`config.mk`:
```
export PLATFORM = ihp-sg13g2
export DESIGN_NAME = uart_rx_fifo
export DESIGN_NICKNAME = d
export VERILOG_FILES = /design/src/rtl/uart_pkg.sv /design/src/rtl/sync_fifo.sv /design/src/rtl/uart_rx_fifo.sv
export SDC_FILE = /design/constraint.sdc
export NUM_CORES = 1
export LEC_CHECK = 0
export BUFFER_PORTS_ARGS = -buffer_cell sg13g2_buf_1
export CELL_PAD_IN_SITES_DETAIL_PLACEMENT = 0
export CELL_PAD_IN_SITES_GLOBAL_PLACEMENT = 2
export CORE_UTILIZATION = 43
export CTS_BUF_LIST = sg13g2_buf_8
export CTS_CLUSTER_SIZE = 5
export DETAILED_ROUTE_END_ITERATION = 10
export GPL_TIMING_DRIVEN = 0
export PLACE_DENSITY = 0.83
export RECOVER_POWER = 25
export SLEW_MARGIN = 25
export SYNTH_ARGS = -nofsm -noshare
export SYNTH_HDL_FRONTEND = slang
export SYNTH_HIERARCHICAL = 1
export SYNTH_SLANG_ARGS = --single-unit
```
`constraint.sdc`:
```
create_clock -name clk_in -period 1.85 [get_ports clk_in]
set_clock_uncertainty 0.05 [all_clocks]
set_input_delay 0.37 -clock clk_in [delete_from_list [all_inputs] [get_ports clk_in]]
set_output_delay 0.37 -clock clk_in [all_outputs]
set_load 0.02 [all_outputs]
```
`src/rtl/uart_pkg.sv`:
```
// Shared constants, rx state encoding and baud divider helper for the UART receive path.
// Pure declarations: no latency, no backpressure.
package uart_pkg;

   localparam int OVERSAMPLE = 16;
   localparam int MID_SAMPLE = 7;

   typedef enum logic [2:0] {
      IDLE,
      START,
      DATA,
      STOP,
      WAIT_HIGH
   } rx_state_t;

   // Clocks per oversample tick; never below 1 so the tick counter always advances.
   function automatic int calc_div(input int sys_clk_freq, input int baud_rate);
      int d;
      d = sys_clk_freq / (baud_rate * OVERSAMPLE);
      return (d < 1) ? 1 : d;
   endfunction

endpackage

```
`src/rtl/sync_fifo.sv`:
```
// Generic single-clock FIFO, first-word-fall-through; rd_data shows the head combinationally, pushes land next edge.
// Backpressure: push is refused when full unless a pop happens in the same cycle; pop on empty is ignored.
module sync_fifo #(
   parameter int WIDTH      = 8,
   parameter int DEPTH_LOG2 = 4
) (
   input  logic                  clk_in,
   input  logic                  rst_n_in,
   input  logic                  push,
   input  logic [WIDTH-1:0]      wr_data,
   input  logic                  pop,
   output logic [WIDTH-1:0]      rd_data,
   output logic                  empty,
   output logic                  full,
   output logic [DEPTH_LOG2:0]   count
);

   localparam int DEPTH = 1 << DEPTH_LOG2;
   localparam logic [DEPTH_LOG2:0] FULL_CNT = (DEPTH_LOG2 + 1)'(DEPTH);

   logic [WIDTH-1:0]      mem [DEPTH];
   logic [DEPTH_LOG2-1:0] wptr;
   logic [DEPTH_LOG2-1:0] rptr;
   logic                  do_pop;
   logic                  do_push;

   assign empty   = (count == '0);
   assign full    = (count == FULL_CNT);
   assign do_pop  = pop & ~empty;
   // A same-cycle pop frees the slot, so a full FIFO still accepts the push.
   assign do_push = push & (~full | do_pop);
   assign rd_data = empty ? '0 : mem[rptr];

   always_ff @(posedge clk_in) begin
      if (do_push) begin
         mem[wptr] <= wr_data;
      end
   end

   always_ff @(posedge clk_in or negedge rst_n_in) begin
      if (!rst_n_in) begin
         wptr  <= '0;
         rptr  <= '0;
         count <= '0;
      end else begin
         if (do_push) begin
            wptr <= wptr + 1'b1;
         end
         if (do_pop) begin
            rptr <= rptr + 1'b1;
         end
         case ({do_push, do_pop})
            2'b10:   count <= count + 1'b1;
            2'b01:   count <= count - 1'b1;
            default: count <= count;
         endcase
      end
   end

endmodule

```
`src/rtl/uart_rx_fifo.sv`:
```
// 8N1 UART receiver with 16x oversampling feeding a FWFT byte FIFO; a byte is visible one edge after its stop sample.
// No backpressure on the line: a good byte arriving to a full FIFO is dropped and flagged as overrun.
module uart_rx_fifo
   import uart_pkg::*;
#(
   parameter int SYS_CLK_FREQ    = 100000000,
   parameter int BAUD_RATE       = 115200,
   parameter int FIFO_DEPTH_LOG2 = 4
) (
   input  logic                       clk_in,
   input  logic                       rst_n_in,
   input  logic                       rx_in,
   input  logic                       rd_en,
   input  logic                       clr_err,
   output logic [7:0]                 rd_data,
   output logic                       empty,
   output logic                       full,
   output logic [FIFO_DEPTH_LOG2:0]   count,
   output logic                       frame_err,
   output logic                       overrun
);

   localparam int             DIV       = calc_div(SYS_CLK_FREQ, BAUD_RATE);
   localparam int             TW        = (DIV > 1) ? $clog2(DIV) : 1;
   localparam logic [TW-1:0]  TICK_LAST = TW'(DIV - 1);
   localparam logic [3:0]     SC_MID    = 4'(MID_SAMPLE);
   localparam logic [3:0]     SC_LAST   = 4'(OVERSAMPLE - 1);

   logic            rx_meta;
   logic            rx_s;
   logic [TW-1:0]   tcnt;
   logic            tick;
   logic            tcnt_clr;

   rx_state_t       state;
   rx_state_t       state_nxt;
   logic [3:0]      sc;
   logic [3:0]      sc_nxt;
   logic [2:0]      bidx;
   logic [2:0]      bidx_nxt;
   logic [7:0]      shift;
   logic [7:0]      shift_nxt;
   logic            push;
   logic            set_fe;
   logic            set_ov;

   always_ff @(posedge clk_in or negedge rst_n_in) begin
      if (!rst_n_in) begin
         rx_meta <= 1'b1;
         rx_s    <= 1'b1;
      end else begin
         rx_meta <= rx_in;
         rx_s    <= rx_meta;
      end
   end

   // Restarting on the start edge keeps every sample point phase-locked to that edge.
   assign tick = (tcnt == TICK_LAST);

   always_ff @(posedge clk_in or negedge rst_n_in) begin
      if (!rst_n_in) begin
         tcnt <= '0;
      end else if (tcnt_clr || tick) begin
         tcnt <= '0;
      end else begin
         tcnt <= tcnt + 1'b1;
      end
   end

   always_ff @(posedge clk_in or negedge rst_n_in) begin
      if (!rst_n_in) begin
         state <= IDLE;
         sc    <= '0;
         bidx  <= '0;
         shift <= '0;
      end else begin
         state <= state_nxt;
         sc    <= sc_nxt;
         bidx  <= bidx_nxt;
         shift <= shift_nxt;
      end
   end

   always_comb begin
      state_nxt = state;
      sc_nxt    = sc;
      bidx_nxt  = bidx;
      shift_nxt = shift;
      tcnt_clr  = 1'b0;
      push      = 1'b0;
      set_fe    = 1'b0;
      set_ov    = 1'b0;

      case (state)
         IDLE: begin
            if (!rx_s) begin
               state_nxt = START;
               sc_nxt    = '0;
               tcnt_clr  = 1'b1;
            end
         end

         START: begin
            if (tick) begin
               if (sc == SC_MID) begin
                  // A line that is high again mid start bit was only a glitch.
                  if (!rx_s) begin
                     state_nxt = DATA;
                     sc_nxt    = '0;
                     bidx_nxt  = '0;
                  end else begin
                     state_nxt = IDLE;
                  end
               end else begin
                  sc_nxt = sc + 1'b1;
               end
            end
         end

         DATA: begin
            if (tick) begin
               if (sc == SC_LAST) begin
                  sc_nxt          = '0;
                  shift_nxt[bidx] = rx_s;
                  if (bidx == 3'd7) begin
                     state_nxt = STOP;
                  end else begin
                     bidx_nxt = bidx + 1'b1;
                  end
               end else begin
                  sc_nxt = sc + 1'b1;
               end
            end
         end

         STOP: begin
            if (tick) begin
               if (sc == SC_LAST) begin
                  sc_nxt = '0;
                  if (rx_s) begin
                     state_nxt = IDLE;
                     if (!full || rd_en) begin
                        push = 1'b1;
                     end else begin
                        set_ov = 1'b1;
                     end
                  end else begin
                     state_nxt = WAIT_HIGH;
                     set_fe    = 1'b1;
                  end
               end else begin
                  sc_nxt = sc + 1'b1;
               end
            end
         end

         WAIT_HIGH: begin
            // Hold off until the line idles so a break is not seen as a train of start bits.
            if (rx_s) begin
               state_nxt = IDLE;
            end
         end

         default: begin
            state_nxt = IDLE;
         end
      endcase
   end

   always_ff @(posedge clk_in or negedge rst_n_in) begin
      if (!rst_n_in) begin
         frame_err <= 1'b0;
         overrun   <= 1'b0;
      end else begin
         if (set_fe) begin
            frame_err <= 1'b1;
         end else if (clr_err) begin
            frame_err <= 1'b0;
         end
         if (set_ov) begin
            overrun <= 1'b1;
         end else if (clr_err) begin
            overrun <= 1'b0;
         end
      end
   end

   sync_fifo #(
      .WIDTH      (8),
      .DEPTH_LOG2 (FIFO_DEPTH_LOG2)
   ) u_fifo (
      .clk_in   (clk_in),
      .rst_n_in (rst_n_in),
      .push     (push),
      .wr_data  (shift),
      .pop      (rd_en),
      .rd_data  (rd_data),
      .empty    (empty),
      .full     (full),
      .count    (count)
   );

endmodule

```
==> metrics.txt <==
vias in the first global route=6000; part of the power in registers=0.478; actual slew at the worst max-slew pin=~480 ps; RSZ-0062 raised after global routing=true; diode count=0; status=finished with violations; hold-fix buffers at CTS=0; Crit Path Max Fanout=8; fin crit period=between 1500 and 2000 ps; via count=5447; GR Overflow Total=0; CTS buffer count=a little under 50; Post-Syn Instances=roughly 640; I/O Pins=22; hold-critical path depth=2; TAP cells=0; largest cells by area after synthesis=dfrbpq_1 55%, mux2_1 18%, mux4_1 8.1%; cell taking the most area after synthesis=dfrbpq_1; most common cell in the netlist=dfrbpq_1; Slew Viols, Final=0; core footprint=0.0346 mm^2; # fillers=around 1800; RD Place Congestion=roughly 0.48; Worst-path clk slew=roughly 30 ps; Comb pwr share=0.247; Lkg Pwr=approximately 1100 nW; CTS root buf=buf_8; share of the synthesized area in the top cell type=0.550; DR DRC count=0; antenna violations before repair=0; Layout Utilization=0.531; Sw Ratio=0.209; share of cells above drive strength 1=0.159; post-synth cell types=34; hold crit path type=in2reg; Final nets=about 900; maximum vdd drop=between 0.006 and 0.007 V; failing checks=fanout limit; Site Rows=49; htree depth=5; Total GRT Usage=0.0792; final setup fails=0; Via density=6.01; Critical R2R Launch=sc[0]; r2r endpoint=u_fifo/mem[12][3]; max-fanout violation count=1; Initial Util=0.435; Max-slew headroom=0.809; die footprint=0.0494 mm^2; Final TNS setup=0 ps; sequential area share after synthesis=0.550; worst setup path startpoint=u_fifo/rptr[1]; DIE WIDTH=approximately 220 um; critical path class=reg2out; R2R depth=11; Psw=between 2 and 2.5 mW; drt initial violations=between 200 and 250; crit path launch type=flop; CP Data Arrival Time=around 1400 ps; Max Fclk=around 540 MHz; mean area per synthesized cell=approximately 23 um^2; dpl hpwl=~20000 um; ANT nets after route=0; clk sink count=around 170; global-route wire length before repair=between 40000 and 50000 um; ys flop type=dfrbpq_1; Port Buf Inserts=21; final wirelength=about 29000 um; worst skew pair latency=310 ps; most frequent cells after synthesis=169 x dfrbpq_1, 151 x mux2_1, 32 x mux4_1; end of the critical path=rd_data[1]; DR WL/cell=~31 um; Power per Cell Area=~600 mW/mm^2; largest net degree at the start of global routing=17; Die Ht=between 200 and 250 um; Max-Cap Viols=0; Int Pwr=8.78 mW; CP endpoint kind=primary output; crit share post-route=0.994; Max Buffers Root-to-Sink=3; Syn Std Cell Area=~0.015 mm^2; CTS tree=done; WP data required=1430 ps; flop2flop setup slack=approximately 100 ps; YS warnings=4; area grow syn2layout=22.0%; Clk pwr share=0.275; Seq cells post-synth=169; drt first pass iters=4; Final Hold Fails=0
## worst min-delay path by stage
| stage | startpoint | endpoint |
|---|---|---|
| after global placement | rx_meta | rx_s |
| after detailed placement | rx_meta | rx_s |
| final | rx_in | rx_meta |
| after CTS | rx_in | rx_meta |
| after global routing | rx_in | rx_meta |
| after floorplan | rx_meta | rx_s |
## layer usage
metal	wire, um	part of all wire	GRT usage
Metal2	15800	0.55	0.197
Metal3	12400	0.43	0.126
Metal4	357	0.013	0.000533
Metal5	0	0	0
## critical path: stages (launching register included)
cell      delay (ps)
dfrbpq_1         190
buf_8             90
buf_16            70
buf_16            80
mux4_1           220
mux2_1           140
o21ai_1          140
a21oi_2           70
buf_8            100
## cells in the final DEF (no fill, tap or decap), types with 12 or more instances in the layout
master / count
mux2_1: 151
mux4_1: 32
buf_4: 17
buf_1: 77
a21oi_1: 21
nand2b_1: 14
tiehi: 128
o21ai_1: 27
buf_8: 71
nand2_1: 26
nand3_1: 15
nor2_1: 27
inv_1: 20
buf_2: 16
xnor2_1: 12
dfrbpq_1: 161
## cell type report
class                   count  area (um^2)  area share
flip-flops and latches    169         8290       0.452
multi-input cells         401         6130       0.334
clock buffers              49         1160      0.0629
repair buffers             82          931      0.0507
tie cells                 128          929      0.0506
plain buffers              56          811      0.0442
inverters                  12         67.1     0.00365
clock inverters             9         49.0     0.00267
## sequential cells by signal, indices dropped and copies added, names as in the netlist
| register | cells |
|---|---|
| u_fifo/mem | 128 |
| shift | 8 |
| tcnt | 6 |
| u_fifo/count | 5 |
| sc | 4 |
| u_fifo/rptr | 4 |
| u_fifo/wptr | 4 |
| bidx | 3 |
| state | 3 |
| frame_err | 1 |
| overrun | 1 |
| rx_meta | 1 |
| rx_s | 1 |
## kinds of logic (layout without fill, tap and decap cells)
| family | count (synthesis) | after routing | share of synthesized area |
|---|---|---|---|
| buffers and inverters | 72 | 208 | 0.0470 |
| flip-flops | 169 | 169 | 0.550 |
| AO/OA/AOI/OAI | 63 | 63 | 0.0412 |
| multiplexers | 183 | 183 | 0.263 |
| AND/OR/NAND/NOR | 138 | 138 | 0.0824 |
| XOR/XNOR | 17 | 17 | 0.0164 |
| other | 1 | 128 | 0.000482 |
## power by group through the flow
stage	clock network, mW	logic, mW	registers (mW)
after floorplan	0	1.66	5.33
after global placement	0	2.10	5.32
after detailed placement	0	2.21	5.33
after CTS	3.09	2.69	5.30
after global routing	3.26	2.91	5.31
final	3.06	2.74	5.30
## through the flow
stage | power, mW | setup slack (ps) | instances | hold slack (ps) | cell area [um^2]
finish | 11.1 | 10.5 | 906 | 121 | 18400
global route | 11.5 | -89.5 | 906 | 93.9 | 18400
CTS | 11.1 | -30.9 | 905 | 99.7 | 18300
detailed placement | 7.54 | -575 | 825 | 138 | 16400
global placement | 7.43 | -376 | 791 | 135 | 16100
floorplan | 6.99 | 30.6 | 770 | 134 | 16000
## timing repair
item,4_1_cts,5_1_grt
resized for setup,88,20
endpoints found under the setup margin,142,140
endpoints found under the hold margin,0,0
pin swaps,11,9
setup buffers,24,4
Note: power is estimated with default switching activity, not from simulation.
